## config.mk

```make
export PLATFORM = ihp-sg13g2
export DESIGN_NAME = instr_encoder
export DESIGN_NICKNAME = d
export VERILOG_FILES = /design/src/rtl/instr_encoder.sv
export SDC_FILE = /design/constraint.sdc
export NUM_CORES = 1
export LEC_CHECK = 0
export BUFFER_PORTS_ARGS = -buffer_cell sg13g2_buf_2
export CAP_MARGIN = 20
export CORE_MARGIN = 22
export CORE_UTILIZATION = 40
export DETAILED_ROUTE_END_ITERATION = 10
export HOLD_SLACK_MARGIN = 0.1
export PLACE_DENSITY_LB_ADDON = 0.25
export SYNTH_ARGS = -nofsm -noshare
export SYNTH_HDL_FRONTEND = slang
export SYNTH_SLANG_ARGS = --single-unit
```

## constraint.sdc

```tcl
create_clock -name clk -period 2 [get_ports clk]
set_input_delay 0.6 -clock clk [delete_from_list [all_inputs] [get_ports clk]]
set_output_delay 0.6 -clock clk [all_outputs]
set_load 0.05 [all_outputs]
```

## src/rtl/instr_encoder.sv

```systemverilog
// instr_encoder: encodes LDUR/STUR/CBZ requests into 32-bit words and
// queues them in a 4-entry FIFO; out-of-range or illegal requests are
// rejected with a one-cycle rej pulse and a saturating reject counter.
//
// Ports:
//   clk, reset               clock, async active-high reset
//   in_valid/in_ready        request handshake (in_ready = level < 4)
//   in_op, in_rt, in_rn      opcode (0 LDUR, 1 STUR, 2 CBZ, 3 illegal), regs
//   in_imm                   signed 64-bit immediate
//   out_valid/out_ready      FIFO head handshake
//   out_instr                FIFO head word (0 when empty)
//   rej, rej_count           reject pulse and saturating reject count
//   level                    FIFO occupancy 0..4
module instr_encoder (
   input  logic        clk,
   input  logic        reset,
   input  logic        in_valid,
   output logic        in_ready,
   input  logic [1:0]  in_op,
   input  logic [4:0]  in_rt,
   input  logic [4:0]  in_rn,
   input  logic [63:0] in_imm,
   output logic        out_valid,
   input  logic        out_ready,
   output logic [31:0] out_instr,
   output logic        rej,
   output logic [7:0]  rej_count,
   output logic [2:0]  level
);

   localparam logic [1:0] OP_LDUR = 2'd0;
   localparam logic [1:0] OP_STUR = 2'd1;
   localparam logic [1:0] OP_CBZ  = 2'd2;

   logic [31:0] r_mem [4];
   logic [1:0]  r_wptr;
   logic [1:0]  r_rptr;
   logic [2:0]  r_level;
   logic        r_rej;
   logic [7:0]  r_rej_cnt;

   logic        w_acc;
   logic        w_pop;
   logic        w_push;
   logic        w_rej_acc;
   logic        w_imm9_ok;
   logic        w_imm19_ok;
   logic        w_legal;
   logic [31:0] w_enc;

   assign w_acc = in_valid & in_ready;
   assign w_pop = out_valid & out_ready;

   // In range when every bit above the field's sign bit matches it.
   assign w_imm9_ok  = (in_imm[63:8]  == {56{in_imm[8]}});
   assign w_imm19_ok = (in_imm[63:18] == {46{in_imm[18]}});

   always_comb begin
      w_legal = 1'b0;
      w_enc   = 32'h0;
      unique case (in_op)
         OP_LDUR: begin
            w_legal = w_imm9_ok;
            w_enc   = {11'b11111000010, in_imm[8:0], 2'b00, in_rn, in_rt};
         end
         OP_STUR: begin
            w_legal = w_imm9_ok;
            w_enc   = {11'b11111000000, in_imm[8:0], 2'b00, in_rn, in_rt};
         end
         OP_CBZ: begin
            w_legal = w_imm19_ok;
            w_enc   = {8'b10110100, in_imm[18:0], in_rt};
         end
         default: begin
            w_legal = 1'b0;
            w_enc   = 32'h0;
         end
      endcase
   end

   assign w_push    = w_acc & w_legal;
   assign w_rej_acc = w_acc & ~w_legal;

   // Storage needs no reset: the head is masked to zero while empty.
   always_ff @(posedge clk) begin
      if (w_push) begin
         r_mem[r_wptr] <= w_enc;
      end
   end

   always_ff @(posedge clk or posedge reset) begin
      if (reset) begin
         r_wptr  <= 2'd0;
         r_rptr  <= 2'd0;
         r_level <= 3'd0;
      end else begin
         if (w_push) begin
            r_wptr <= r_wptr + 2'd1;
         end
         if (w_pop) begin
            r_rptr <= r_rptr + 2'd1;
         end
         unique case ({w_push, w_pop})
            2'b10:   r_level <= r_level + 3'd1;
            2'b01:   r_level <= r_level - 3'd1;
            default: r_level <= r_level;
         endcase
      end
   end

   always_ff @(posedge clk or posedge reset) begin
      if (reset) begin
         r_rej     <= 1'b0;
         r_rej_cnt <= 8'd0;
      end else begin
         r_rej <= w_rej_acc;
         if (w_rej_acc && (r_rej_cnt != 8'hFF)) begin
            r_rej_cnt <= r_rej_cnt + 8'd1;
         end
      end
   end

   // Gated by reset so the input side is closed while reset is held.
   assign in_ready  = ~reset & (r_level < 3'd4);
   assign out_valid = (r_level != 3'd0);
   assign out_instr = out_valid ? r_mem[r_rptr] : 32'h0;
   assign rej       = r_rej;
   assign rej_count = r_rej_cnt;
   assign level     = r_level;

endmodule

```

## ihp-sg13g2_excerpts/config.mk

```make
# From ihp-sg13g2/config.mk (excerpt)
# The design's config.mk overrides what is set with ?=.
export DONT_USE_CELLS += \
sg13g2_lgcp_1 \
sg13g2_sighold \
sg13g2_slgcp_1 \
sg13g2_dfrbp_2
export CORE_MARGIN ?= 17.5
export PLACE_DENSITY ?= 0.65
export MIN_ROUTING_LAYER    ?= Metal2
export MAX_ROUTING_LAYER    ?= Metal5
```

## ihp-sg13g2_excerpts/tech.lef

```lef
# From ihp-sg13g2/lef/sg13g2_tech.lef (excerpt)
LAYER Metal1
  TYPE ROUTING ;
  DIRECTION HORIZONTAL ;
  PITCH 0.42 ;
  WIDTH 0.16 ;
END Metal1
LAYER Metal2
  TYPE ROUTING ;
  DIRECTION VERTICAL ;
  PITCH 0.48 ;
  WIDTH 0.20 ;
END Metal2
LAYER Metal3
  TYPE ROUTING ;
  DIRECTION HORIZONTAL ;
  PITCH 0.42 ;
  WIDTH 0.20 ;
END Metal3
LAYER Metal4
  TYPE ROUTING ;
  DIRECTION VERTICAL ;
  PITCH 0.48 ;
  WIDTH 0.20 ;
END Metal4
LAYER Metal5
  TYPE ROUTING ;
  DIRECTION HORIZONTAL ;
  PITCH 0.42 ;
  WIDTH 0.20 ;
END Metal5
# From ihp-sg13g2/lef/sg13g2_stdcell.lef (excerpt)
SITE CoreSite
  CLASS CORE ;
  SIZE 0.48 BY 3.78 ;
END CoreSite
```

## ihp-sg13g2_excerpts/setRC.tcl

```tcl
# From ihp-sg13g2/setRC.tcl (excerpt)
# Resistance in kohm and capacitance in pF, per um of wire. Final timing uses extracted values instead.
set_layer_rc -layer Metal2 -resistance 2.53519E-03 -capacitance 1.69121E-04
set_layer_rc -layer Metal3 -resistance 1.54329E-03 -capacitance 1.82832E-04
set_layer_rc -layer Metal4 -resistance 6.31424E-04 -capacitance 1.66454E-04
set_layer_rc -layer Metal5 -resistance 6.84051E-04 -capacitance 8.57431E-05
set_wire_rc -signal -resistance 2.07259E-03 -capacitance 1.73072E-04
set_wire_rc -clock -resistance 2.48603E-03 -capacitance 1.44812E-04
```

## ihp-sg13g2_excerpts/cells.lib

```liberty
/* An excerpt, not the whole library; the values are those that the flow read. Cells: for some kinds
   of gate, the type with the most instances after synthesis of run 1. Some cells of the worst setup
   path after synthesis of run 1 are included. Delay tables are given for some arcs of that path,
   cut to the rows and columns near its slews and loads. Other cells, attributes and tables are
   omitted. */
/* ihp-sg13g2/lib/sg13g2_stdcell_typ_1p20V_25C.lib */
library (sg13g2_stdcell_typ_1p20V_25C) {
  delay_model : table_lookup;
  capacitive_load_unit (1,pf);
  leakage_power_unit : "1pW";
  time_unit : "1ns";
  voltage_unit : "1V";
  nom_temperature : 25;
  nom_voltage : 1.2;
  operating_conditions (sg13g2_stdcell_typ_1p20V_25C) {
    process : 1;
    temperature : 25;
    voltage : 1.2;
  }
  lu_table_template (TIMING_DELAY_7x7ds1) {
    variable_1 : input_net_transition;
    variable_2 : total_output_net_capacitance;
  }
  cell (sg13g2_and2_1) {
    area : 9.072;
    cell_leakage_power : 137.61;
    pin (X) {
      direction : "output";
      function : "(A*B)";
      timing () {
        related_pin : "A";
        timing_sense : positive_unate;
        timing_type : combinational;
        cell_rise (TIMING_DELAY_7x7ds1) {
          index_1 ("0.174, 0.3294");
          index_2 ("0.0234, 0.039, 0.0648, 0.108");
          values ( \
            "0.190195, 0.234048, 0.305842, 0.425474", \
            "0.222967, 0.266575, 0.337999, 0.457728" \
          );
        }
      }
    }
    pin (A) {
      direction : "input";
      capacitance : 0.00254256;
    }
    pin (B) {
      direction : "input";
      capacitance : 0.00253612;
    }
  }
  cell (sg13g2_buf_1) {
    area : 7.2576;
    pin (X) {
      direction : "output";
      function : "A";
      timing () {
        related_pin : "A";
        timing_sense : positive_unate;
        timing_type : combinational;
        cell_rise (TIMING_DELAY_7x7ds1) {
          index_1 ("0.0186, 0.0966, 0.174, 0.3294");
          index_2 ("0.001, 0.0234, 0.039, 0.0648, 0.108");
          values ( \
            "0.0497009, 0.115315, 0.158891, 0.230819, 0.350969", \
            "0.0829743, 0.149228, 0.192875, 0.26469, 0.385024", \
            "0.103788, 0.170779, 0.214343, 0.286279, 0.406452", \
            "0.132908, 0.202704, 0.246186, 0.317797, 0.437829" \
          );
        }
      }
    }
    pin (A) {
      direction : "input";
      capacitance : 0.00226339;
    }
  }
  cell (sg13g2_dfrbpq_1) {
    area : 48.9888;
    cell_leakage_power : 510.516;
    pin (Q) {
      direction : "output";
      function : "IQ";
    }
    pin (CLK) {
      direction : "input";
      capacitance : 0.00276968;
    }
    pin (D) {
      direction : "input";
      capacitance : 0.00141962;
    }
    pin (RESET_B) {
      direction : "input";
      capacitance : 0.00508666;
    }
    ff (IQ,IQN) {
      clear : "RESET_B'";
      clocked_on : "CLK";
      next_state : "D";
    }
  }
  cell (sg13g2_inv_1) {
    area : 5.4432;
    pin (Y) {
      direction : "output";
      function : "!(A)";
      timing () {
        related_pin : "A";
        timing_sense : negative_unate;
        timing_type : combinational;
        cell_fall (TIMING_DELAY_7x7ds1) {
          index_1 ("0.174, 0.3294");
          index_2 ("0.001, 0.0234, 0.039");
          values ( \
            "0.0504068, 0.151895, 0.196172", \
            "0.0639681, 0.20284, 0.259958" \
          );
        }
      }
    }
    pin (A) {
      direction : "input";
      capacitance : 0.00286745;
    }
  }
  cell (sg13g2_mux2_1) {
    area : 18.144;
    cell_leakage_power : 246.339;
    pin (X) {
      direction : "output";
      function : "(!S*A0)+(S*A1)";
    }
    pin (A0) {
      direction : "input";
      capacitance : 0.00278055;
    }
    pin (A1) {
      direction : "input";
      capacitance : 0.00288461;
    }
    pin (S) {
      direction : "input";
      capacitance : 0.00505031;
    }
  }
  cell (sg13g2_or2_1) {
    area : 9.072;
    pin (X) {
      direction : "output";
      function : "(A+B)";
      timing () {
        related_pin : "B";
        timing_sense : positive_unate;
        timing_type : combinational;
        cell_rise (TIMING_DELAY_7x7ds1) {
          index_1 ("0.0186, 0.0966");
          index_2 ("0.001, 0.0234, 0.039");
          values ( \
            "0.0521907, 0.117816, 0.161141", \
            "0.0863646, 0.152687, 0.196159" \
          );
        }
      }
    }
    pin (A) {
      direction : "input";
      capacitance : 0.00246875;
    }
    pin (B) {
      direction : "input";
      capacitance : 0.00229712;
    }
  }
}
```

-- The excerpt's cells in the synthesized netlist of run 1
- cells by type (library cell ; count ; area (um^2)):
    dfrbpq_1 ; 124 ; 6074.6
    mux2_1 ; 105 ; 1905.1
    and2_1 ; 36 ; 326.6
    buf_1 ; 22 ; 159.7
    inv_1 ; 14 ; 76.2
    or2_1 ; 6 ; 54.4
    types not in the excerpt (26) ; 184 ; 3024.4
    all cells ; 491 ; 11621.0

-- Cell delays on the worst setup path before layout of run 1
Ideal clock, no wire load.
- path type: reg-to-output
- clock arrival at the launching flip-flop: 0.0000 ns
- arc by arc (library cell ; pins ; edge in and out ; slew at the input (ns) ; fanout ; load capacitance (pF) ; cell delay (ns) ; arrival at the output (ns)):
    dfrbpq_1 ; CLK to Q ; rise to rise ; 0.0000 ; 5 ; 0.0650 ; 0.3284 ; 0.3284
    inv_1 ; A to Y ; rise to fall ; 0.2700 ; 5 ; 0.0144 ; 0.1331 ; 0.4615
    nand2_1 ; A to Y ; fall to rise ; 0.0970 ; 2 ; 0.0055 ; 0.0610 ; 0.5225
    or2_1 ; B to X ; rise to rise ; 0.0479 ; 1 ; 0.0023 ; 0.0688 ; 0.5913
    buf_1 ; A to X ; rise to rise ; 0.0291 ; 3 ; 0.0085 ; 0.0762 ; 0.6675
    buf_1 ; A to X ; rise to rise ; 0.0448 ; 10 ; 0.0249 ; 0.1310 ; 0.7985
    buf_1 ; A to X ; rise to rise ; 0.1100 ; 10 ; 0.0729 ; 0.2910 ; 1.0895
    and2_1 ; A to X ; rise to rise ; 0.3035 ; 3 ; 0.0546 ; 0.3043 ; 1.3938
    buf_1 ; A to X ; rise to rise ; 0.2316 ; 1 ; 0.0500 ; 0.2568 ; 1.6506
- arrival: 1.6506 ns
- required time: 1.4000 ns
- path slack: -0.2506 ns

==> flow_metrics.py, run 1 <==
metrics = {
    "route": {
        "detail-route-antenna-nets": 0,
        "routedWlPerCell_um": 30.8,
        "drt_iter0_markers": 233,
        "dr.pass1.iters": 4,
        "wirelength_um": 24900,
        "drc_errors": 0,
        "vias": 4644,
        "viasPerCell": 5.74,
    },
    "cts": {
        "htree_num_levels": 5,
        "cts_buffer_depth": 3,
        "clk_latency_ns": 0.37,
        "cts_buffers": 49,
        "clk_pin_slew_ns": 0.02,
        "clockRootBuffer": "buf_8",
        "cts_tree": "done",
        "numClockSinks": 124,
        "cts_hold_buf": 0,
    },
    "critical_path": {
        "arrival_ns": 1.38,
        "crit_path_end_kind": "primary output",
        "r2r-end": "rej_count[3]",
        "cp_data_required_time_ns": 1.40,
        "critPathKind": "register to primary output",
        "cp-start-kind": "register",
        "r2r_slack_ns": 0.63,
        "rr_startpoint": "rej_count[0]",
        "r2r_cells": 6,
        "crit_fanout": 6,
    },
    "floorplan": {
        "fp.dieH_um": 214,
        "core_area_um2": 28300,
        "die_area_um2": 46000,
        "fp.dieW_um": 214,
        "taps": 0,
        "initial_core_util_pct": 41.1,
        "rows": 44,
        "ios": 126,
    },
    "logic_synthesis": {
        "synth.avg_cell_area_um2": 23.7,
        "yosys.area.top_type": "dfrbpq_1",
        "synth_area_leaders": "dfrbpq_1, mux2_1, mux4_1",
        "ys_seq_elements": 124,
        "syn_area_um2": 11600,
        "yosysMostFrequentCell": "dfrbpq_1",
        "synthFlopType": "dfrbpq_1",
        "ys_top_cells_by_count": "dfrbpq_1, mux2_1, and2_1",
        "ys_warn_count": 1,
        "netlist.area_leader.share_pct": 52.3,
        "yosysUniqueCellTypes": 32,
        "synth-seq-area-share_pct": 52.3,
        "syn_inst": 491,
    },
    "sta": {
        "rsz0062_at_grt": "true",
        "worst_slack_ns": 0.0169,
        "setup_viol": 0,
        "finClkSkew_ns": 0.0225,
        "setup_tns_ns": 0,
        "relSlewSlack_pct": 87.8,
        "slew_viol_final": 0,
        "post-route-period-util_pct": 99.2,
        "worst_slew_pin_slew_ns": 0.307,
        "fmax_mhz": 504,
        "hold_viol_final": 0,
        "fin_crit_ns": 1.98,
        "drv_fanout": 1,
        "hold_ws_ns": 0.295,
    },
    "global_routing": {
        "grt_pass1_wl_um": 37700,
        "gr-total-overflow": 0,
        "antenna_found_initial": 0,
        "grt_max_degree": 17,
        "grt_use_total_pct": 7.41,
        "grt_pass1_vias": 5214,
    },
    "outcome": {
        "failed_checks": "fanout limit",
        "status": "finished with violations",
    },
    "worst_hold_path": {
        "min_path_cells": 1,
        "min_from": "rej_count[3]",
        "hold_class": "register to register",
        "whs_endpoint": "rej_count[3]",
    },
    "finish": {
        "syn_to_final_growth_pct": 33.7,
        "nets": 886,
        "drive_above_1_share_pct": 27.6,
        "final_cell_area_um2": 15500,
        "diodes": 0,
        "fillCellCount": 1457,
    },
    "power_and_ir_drop": {
        "p_int_mw": 5.97,
        "ir_drop_v": 0.00730,
        "total_power_mw": 7.23,
        "swShare_pct": 17.4,
        "seqPwrFrac_pct": 48.4,
        "p_sw_mw": 1.26,
        "leakage_nw": 922,
        "clock_power_share_pct": 45.8,
        "pwr-share-comb_pct": 5.9,
        "powerDensity_nw_per_um2": 465,
    },
    "place": {
        "numPortBuffers": 123,
        "hpwl_um": 19900,
        "gp_congestion": 0.623,
        "place_ws_ns": -0.165,
        "placed_cell_area_um2": 13800,
    },
    "run": {
        "max_cap_violations": 0,
    },
}
-- final cells by class --
cell class	count	area, um2	share of cell area, %
timing repair buffer	193	2250	14.5
sequential	124	6080	39.1
clock inverter	4	21.8	0.140
tie	110	798	5.14
multi-input combinational	314	4800	30.9
inverter	14	79.8	0.514
clock buffer	50	1510	9.73
-- sequential cells by signal, summed over array words and instances (netlist names) --
name	count
rej	1
rej_count	8
level	3
r_rptr	2
r_mem	108
r_wptr	2
-- timing repair --
action | CTS | global route
setup buffers | 1 | 0
endpoints found under the setup margin | 29 | 30
gates resized for setup | 9 | 31
pin swaps | 1 | 1
-- worst max-delay path by stage --
| stage | from | end | slack (ns) | cells after the start |
|---|---|---|---|---|
| after global placement | in_imm[21] | r_mem[1][9] | -0.14 | 10 |
| after floorplan | in_imm[59] | r_mem[0][14] | 0.002 | 10 |
| final | r_rptr[0] | out_instr[11] | 0.02 | 5 |
| after detailed placement | in_imm[21] | r_mem[3][2] | -0.16 | 10 |
| after global routing | r_rptr[0] | out_instr[11] | -0.04 | 5 |
| after CTS | level[0] | out_instr[15] | 0.004 | 6 |
-- cells in the final DEF, fill, tap and decap left out, types with 2 or more instances in the layout --
master and n:
a22oi_1 5, tiehi 108, mux2_1 105, nor4_1 8
inv_1 16, nor4_2 3, inv_2 2, buf_4 26
xnor2_1 11, buf_16 19, a21o_1 7, o21ai_1 10
dfrbpq_1 123, a21oi_1 3, nand2_1 24, mux4_1 27
and4_1 3, nor3_2 4, and2_2 3, buf_8 54
nor2_1 10, or4_1 7, nand4_1 15, tielo 2
and2_1 33, nor3_1 12, buf_2 110, nor2b_1 6
buf_1 34, nand3_1 6, or3_1 2, or2_1 5
nand2b_1 2
-- kinds of logic after synthesis --
kind of cell,share of synthesized area (%)
AOI/OAI and AO/OA,2.25
xor gates and xnor gates,1.50
and+or+nand+nor,12.3
DFF,52.3
muxes,25.2
buffers and inverters,6.32
other,0.125
-- stage by stage --
step / utilization (%) / std cells
after detailed placement: 48.8 / 754
after floorplan: - / 599
after CTS: 54.4 / 809
after global routing: 55.0 / 809
after global placement: 48.8 / 754
final: 55.0 / 809
-- power groups by stage --
stage / combinational, mW / sequential [mW] / clock [mW]
floorplan: 0.140 / 3.62 / 0
global placement: 0.412 / 3.52 / 0
detailed placement: 0.421 / 3.52 / 0
CTS: 0.422 / 3.49 / 3.34
global route: 0.461 / 3.50 / 3.47
finish: 0.424 / 3.49 / 3.31
-- critical path, cell delays in order (launching register included) --
cell and delay (ns):
dfrbpq_1 0.17, buf_2 0.15, buf_4 0.18, mux4_1 0.28, and2_1 0.10, buf_2 0.14
-- per-layer routing --
metal | wire [um] | global-route usage [%] | vias up | share of wire (%)
Metal1 | - | - | 2450 | -
Metal2 | 12900 | 17.5 | 2097 | 52
Metal3 | 11500 | 12.5 | 95 | 46
Metal4 | 541 | 0.235 | 2 | 2.2
Metal5 | 11 | 0 | - | 0.044
No activity file was read; power rests on OpenSTA's default activity.
==> run 2, diff against run 1 <==
clock period = 2.1 ns   (was 2 ns; I/O delays follow)
==> run 2 against run 1 <==
Effect of this change: the flow still finishes with violations (fanout limit); clock power is 5% lower; sequential power decreased by 5%; total power shrank 4.7%; global-route usage is essentially flat; non-clock buffer count increased by 4; flip-flop and latch count stayed put; critical path depth decreased by 1; sequential share of layout area rose by 0.44 points; count of clock-buffer cells in the layout fell by 1; design area shrank 1.1%; via count is 1.2% lower; critical endpoint is now out_instr[18].
==> flow_metrics.py, run 2 (same netlist as run 1, synthesis figures left out) <==
metrics = {
    "floorplan": {
        "fp.dieW_um": 214,
        "rows": 44,
        "initial_core_util_pct": 41.1,
        "ios": 126,
        "die_area_um2": 46000,
        "fp.dieH_um": 214,
        "core_area_um2": 28300,
        "taps": 0,
    },
    "finish": {
        "nets": 890,
        "stdcell_count": 812,
        "drive_above_1_share_pct": 26.5,
        "top_register": "r_mem",
        "final_cell_area_um2": 15400,
        "layout_commonest_cell": "buf_2",
        "largest_reg_flops": 108,
        "diodes": 0,
        "syn_to_final_growth_pct": 32.3,
        "mostFrequentLayoutCells": "buf_2, dfrbpq_1, tiehi, mux2_1, buf_1",
    },
    "place": {
        "place_ws_ns": -0.175,
        "hpwl_um": 19300,
        "numPortBuffers": 123,
        "placed_cell_area_um2": 13800,
        "dpl.cell_count": 759,
        "gp_congestion": 0.626,
    },
    "outcome": {
        "failed_checks": "fanout limit",
        "status": "finished with violations",
    },
    "power_and_ir_drop": {
        "powerDensity_nw_per_um2": 448,
        "ir_drop_v": 0.00510,
        "total_power_mw": 6.89,
        "leakage_nw": 922,
    },
    "route": {
        "wirelength_um": 25000,
        "wl_metal2_um": 12600,
        "viasPerCell": 5.65,
        "dr.pass1.iters": 4,
        "wl_metal4_um": 646,
        "drc_errors": 0,
        "routedWlPerCell_um": 30.8,
        "drt_iter0_markers": 207,
        "highest_layer": "Metal4",
        "detail-route-antenna-nets": 0,
        "dr_wl_metal3_um": 11700,
        "vias": 4589,
    },
    "global_routing": {
        "grt_pass1_wl_um": 37100,
        "grt_pass1_vias": 5159,
        "grt_use_total_pct": 7.40,
        "antenna_found_initial": 0,
        "gr-total-overflow": 0,
        "grt_max_degree": 17,
    },
    "critical_path": {
        "crit_fanout": 8,
        "r2r-end": "r_mem[2][13]",
        "critPathKind": "register to primary output",
        "cp_data_required_time_ns": 1.47,
        "cp-start-kind": "register",
        "r2r_slack_ns": 0.73,
        "arrival_ns": 1.38,
        "crit_path_end_kind": "primary output",
        "r2r_cells": 7,
        "rr_startpoint": "level[2]",
    },
    "sta": {
        "hold_viol_final": 0,
        "setup_viol": 0,
        "fin_crit_ns": 2.01,
        "drv_fanout": 1,
        "slew_viol_final": 0,
        "hold_ws_ns": 0.286,
        "worst_slew_pin_slew_ns": 0.278,
        "finClkSkew_ns": 0.00451,
        "rsz0062_at_grt": "false",
        "fmax_mhz": 498,
        "worst_slack_ns": 0.0923,
        "post-route-period-util_pct": 95.6,
        "relSlewSlack_pct": 88.9,
    },
    "cts": {
        "cts_buffers": 49,
        "clk_latency_ns": 0.37,
        "cts_buffer_depth": 3,
        "numClockSinks": 124,
        "htree_num_levels": 5,
        "postCtsSetupRepairBufs": 0,
        "clockRootBuffer": "buf_8",
        "clk_pin_slew_ns": 0.02,
        "cts_tree": "done",
    },
    "worst_hold_path": {
        "min_path_cells": 1,
        "hold_class": "register to register",
        "whs_endpoint": "rej_count[3]",
        "min_from": "rej_count[3]",
    },
    "run": {
        "max_cap_violations": 0,
    },
}
[run 2: cell types whose count changed in the layout (fill, tap and decap cells not counted), sizes merged]
cell | before | now
buf | 243 | 246
[run 2: per-stage QoR]
step,utilization [%],TNS [ns]
finish,54.4,0
global route,54.4,0
CTS,54.3,0
detailed placement,48.9,-12.69
global placement,48.9,-8.71
floorplan,-,0
[run 2: layout make-up]
type	instances	area (um2)
clock buffer	49	1500
clock inverter	4	21.8
fill	1486	12900
inverter	14	79.8
multi-input combinational	314	4800
sequential	124	6080
tie	110	798
timing repair buffer	197	2080
[run 2: what timing repair did]
item	CTS	global route
hold buffers	0	0
gates resized for setup	7	4
hold endpoints to repair	0	0
pin swaps	0	1
setup endpoints to repair	30	13
[run 2: critical path, stage by stage, from the launching register on]
cell and delay [ns]:
dfrbpq_2 0.27, buf_1 0.23, mux4_1 0.29, and2_1 0.09, buf_2 0.13
[run 2: report_power, final]
part	internal (mW)	total, mW	switching, mW
clock network	2.26	3.16	0.898
registers	3.29	3.33	0.0395
logic	0.134	0.403	0.269
total	5.68	6.89	1.21
[run 2: routing by layer]
| layer | vias to the layer above | global-route usage, % |
|---|---|---|
| Metal1 | 2434 | - |
| Metal2 | 2073 | 17.2 |
| Metal3 | 82 | 12.6 |
| Metal4 | 0 | 0.293 |
| Metal5 | - | 0 |
[run 2: worst max-delay path by stage]
stage | cells after the start | startpoint | endpoint | slack [ns]
after floorplan | 8 | level[0] | out_instr[31] | 0.002
after global placement | 10 | in_imm[21] | r_mem[2][17] | -0.15
after detailed placement | 10 | in_imm[40] | r_mem[2][4] | -0.18
after CTS | 7 | level[0] | out_instr[1] | 0.03
after global routing | 7 | level[0] | out_instr[1] | 0.0005
final | 4 | r_rptr[0] | out_instr[18] | 0.09
==> run 3, diff against run 2 <==
ABC_AREA = 1   (was unset)
GPL_ROUTABILITY_DRIVEN = 0   (was unset)
==> run 3 against run 2 <==
Effect of this change: the flow still finishes with violations (fanout limit); design area is 4.2% higher; flip-flop and latch count stayed put; synthesized cell count is 71% higher; non-clock buffer count is 14 higher; highest routed layer unchanged.
==> flow_metrics.py, run 3 <==
metrics = {
    "logic_synthesis": {
        "syn_inst": 841,
        "ys_warn_count": 1,
        "ys_seq_elements": 124,
        "synth.avg_cell_area_um2": 14.6,
        "yosysUniqueCellTypes": 31,
        "synth-seq-area-share_pct": 49.4,
        "synth_area_leaders": "dfrbpq_1, o21ai_1, nand2_1",
        "synthFlopType": "dfrbpq_1",
        "ys_top_cells_by_count": "o21ai_1, nand2_1, dfrbpq_1",
        "netlist.area_leader.share_pct": 49.4,
        "yosys.area.top_type": "dfrbpq_1",
        "yosysMostFrequentCell": "o21ai_1",
        "syn_area_um2": 12300,
    },
    "place": {
        "placed_cell_area_um2": 14400,
        "numPortBuffers": 123,
        "place_ws_ns": -0.0574,
        "hpwl_um": 21600,
    },
    "floorplan": {
        "fp.dieH_um": 219,
        "rows": 46,
        "ios": 126,
        "core_area_um2": 30500,
        "taps": 0,
        "fp.dieW_um": 219,
        "die_area_um2": 48100,
        "initial_core_util_pct": 40.4,
    },
    "power_and_ir_drop": {
        "leakage_nw": 991,
        "p_sw_mw": 2.93,
        "powerDensity_nw_per_um2": 577,
        "pwr-share-comb_pct": 30.3,
        "seqPwrFrac_pct": 35.5,
        "p_int_mw": 6.30,
        "ir_drop_v": 0.0234,
        "swShare_pct": 31.7,
        "clock_power_share_pct": 34.2,
    },
    "cts": {
        "htree_num_levels": 5,
        "clk_latency_ns": 0.37,
        "cts_buffers": 49,
        "clockRootBuffer": "buf_8",
        "cts_tree": "done",
        "numClockSinks": 124,
        "clk_pin_slew_ns": 0.02,
        "cts_hold_buf": 0,
        "cts_buffer_depth": 3,
    },
    "finish": {
        "layout_commonest_cell": "o21ai_1",
        "final_cell_area_um2": 16000,
        "postLayoutCoreUtil_pct": 52.6,
        "fillCellCount": 1801,
        "top_register": "r_mem",
        "mostFrequentLayoutCells": "o21ai_1, nand2_1, buf_2, dfrbpq_1, tiehi",
        "largest_reg_flops": 108,
        "drive_above_1_share_pct": 24.4,
        "nets": 1238,
        "diodes": 0,
        "syn_to_final_growth_pct": 30.1,
    },
    "sta": {
        "slew_viol_final": 0,
        "post-route-period-util_pct": 95.7,
        "worst_slack_ns": 0.0910,
        "drv_fanout": 1,
        "fmax_mhz": 498,
        "setup_tns_ns": 0,
        "finClkSkew_ns": 0.00573,
        "hold_viol_final": 0,
        "worst_slew_pin_slew_ns": 0.249,
        "setup_viol": 0,
        "relSlewSlack_pct": 90.1,
        "rsz0062_at_grt": "true",
        "fin_crit_ns": 2.01,
    },
    "route": {
        "vias": 6077,
        "drc_errors": 0,
        "routedWlPerCell_um": 23.3,
        "dr_wl_metal3_um": 12700,
        "drt_iter0_markers": 285,
        "wirelength_um": 27000,
        "detail-route-antenna-nets": 0,
        "wl_metal4_um": 544,
        "dr.pass1.iters": 4,
        "viasPerCell": 5.24,
        "wl_metal2_um": 13800,
    },
    "critical_path": {
        "critical-path-max-stage-delay_ns": 0.18,
        "crit_path_end_kind": "primary output",
        "cp-start-kind": "register",
        "cp_data_required_time_ns": 1.47,
        "crit_chain": "inv_2 -> buf_2 -> buf_1 -> a21oi_1 -> o21ai_1 -> a21oi_1 -> buf_2",
        "arrival_ns": 1.38,
        "critPathKind": "register to primary output",
        "crit_fanout": 8,
        "cp_slowest_cell": "dfrbpq_1",
    },
    "global_routing": {
        "grt_pass1_vias": 6357,
        "grt_use_total_pct": 7.56,
        "antenna_found_initial": 0,
        "grt_max_degree": 17,
        "grt_pass1_wl_um": 41400,
        "gr-total-overflow": 0,
    },
    "outcome": {
        "failed_checks": "fanout limit",
        "status": "finished with violations",
    },
    "worst_hold_path": {
        "hold_class": "register to register",
    },
    "run": {
        "max_cap_violations": 0,
    },
}
-- run 3: final timing paths --
check	startpoint	endpoint	slack, ns	cells after the start
setup / recovery	r_rptr[0]	out_instr[18]	0.09	7
hold / removal	r_mem[3][29]	r_mem[3][29]	0.28	1
setup reg to reg	rej_count[0]	rej_count[2]	0.75	15
hold reg to reg	r_mem[3][29]	r_mem[3][29]	0.28	1
max in group asynchronous	reset	rej_count[4]	1.31	3
min in group asynchronous	reset	rej_count[1]	0.50	2
-- run 3: layout make-up --
cell class / count / area [um2] / area share [%]
flip-flops and latches: 124 / 6080 / 38.0
multi-input cells: 556 / 4980 / 31.1
clock buffers: 49 / 1500 / 9.39
clock inverters: 4 / 21.8 / 0.136
tie cells: 110 / 798 / 4.99
repair buffers: 211 / 2030 / 12.7
inverters: 106 / 599 / 3.74
-- run 3: critical path: cells and delay by family, from the launching register on --
kind	cells	cell delay (ns)
AO/OA/AOI/OAI	3	0.24
buffers and inverters	4	0.59
flip-flops	1	0.18
-- run 3: routing by layer --
layer	share of wire, %	up-vias	track usage, %
Metal5	0	-	0
Metal2	51	2663	17.6
Metal3	47	78	13.0
Metal1	-	3336	-
Metal4	2.0	0	0.101
-- run 3: repair_timing --
| action | CTS | global route |
|---|---|---|
| setup buffers | 0 | 0 |
| endpoints found under the setup margin | 28 | 29 |
| resized for setup | 7 | 16 |
| gates cloned | 0 | 0 |
-- run 3: logic make-up after synthesis --
| kind of cell | after synthesis | synth area share (%) |
|---|---|---|
| and+or+nand+nor | 284 | 19.6 |
| AOI/OAI and AO/OA | 260 | 19.4 |
| buffers and inverters | 159 | 10.1 |
| DFF | 124 | 49.4 |
| xor gates and xnor gates | 12 | 1.42 |
| other | 2 | 0.118 |
-- run 3: metrics by stage --
| stage | power [mW] | std cells | hold WS (ns) |
|---|---|---|---|
| after floorplan | 5.11 | 949 | 0.264 |
| after global placement | 6.02 | 1107 | 0.278 |
| after detailed placement | 6.03 | 1107 | 0.282 |
| after CTS | 9.23 | 1160 | 0.288 |
| after global routing | 9.64 | 1160 | 0.301 |
| final | 9.23 | 1160 | 0.282 |
-- run 3: power groups by stage --
stage / Combinational (mW) / Sequential (mW) / Clock (mW)
final: 2.80 / 3.28 / 3.16
after global routing: 3.04 / 3.30 / 3.31
after CTS: 2.75 / 3.28 / 3.19
after detailed placement: 2.74 / 3.30 / 0
after global placement: 2.73 / 3.30 / 0
after floorplan: 1.69 / 3.42 / 0
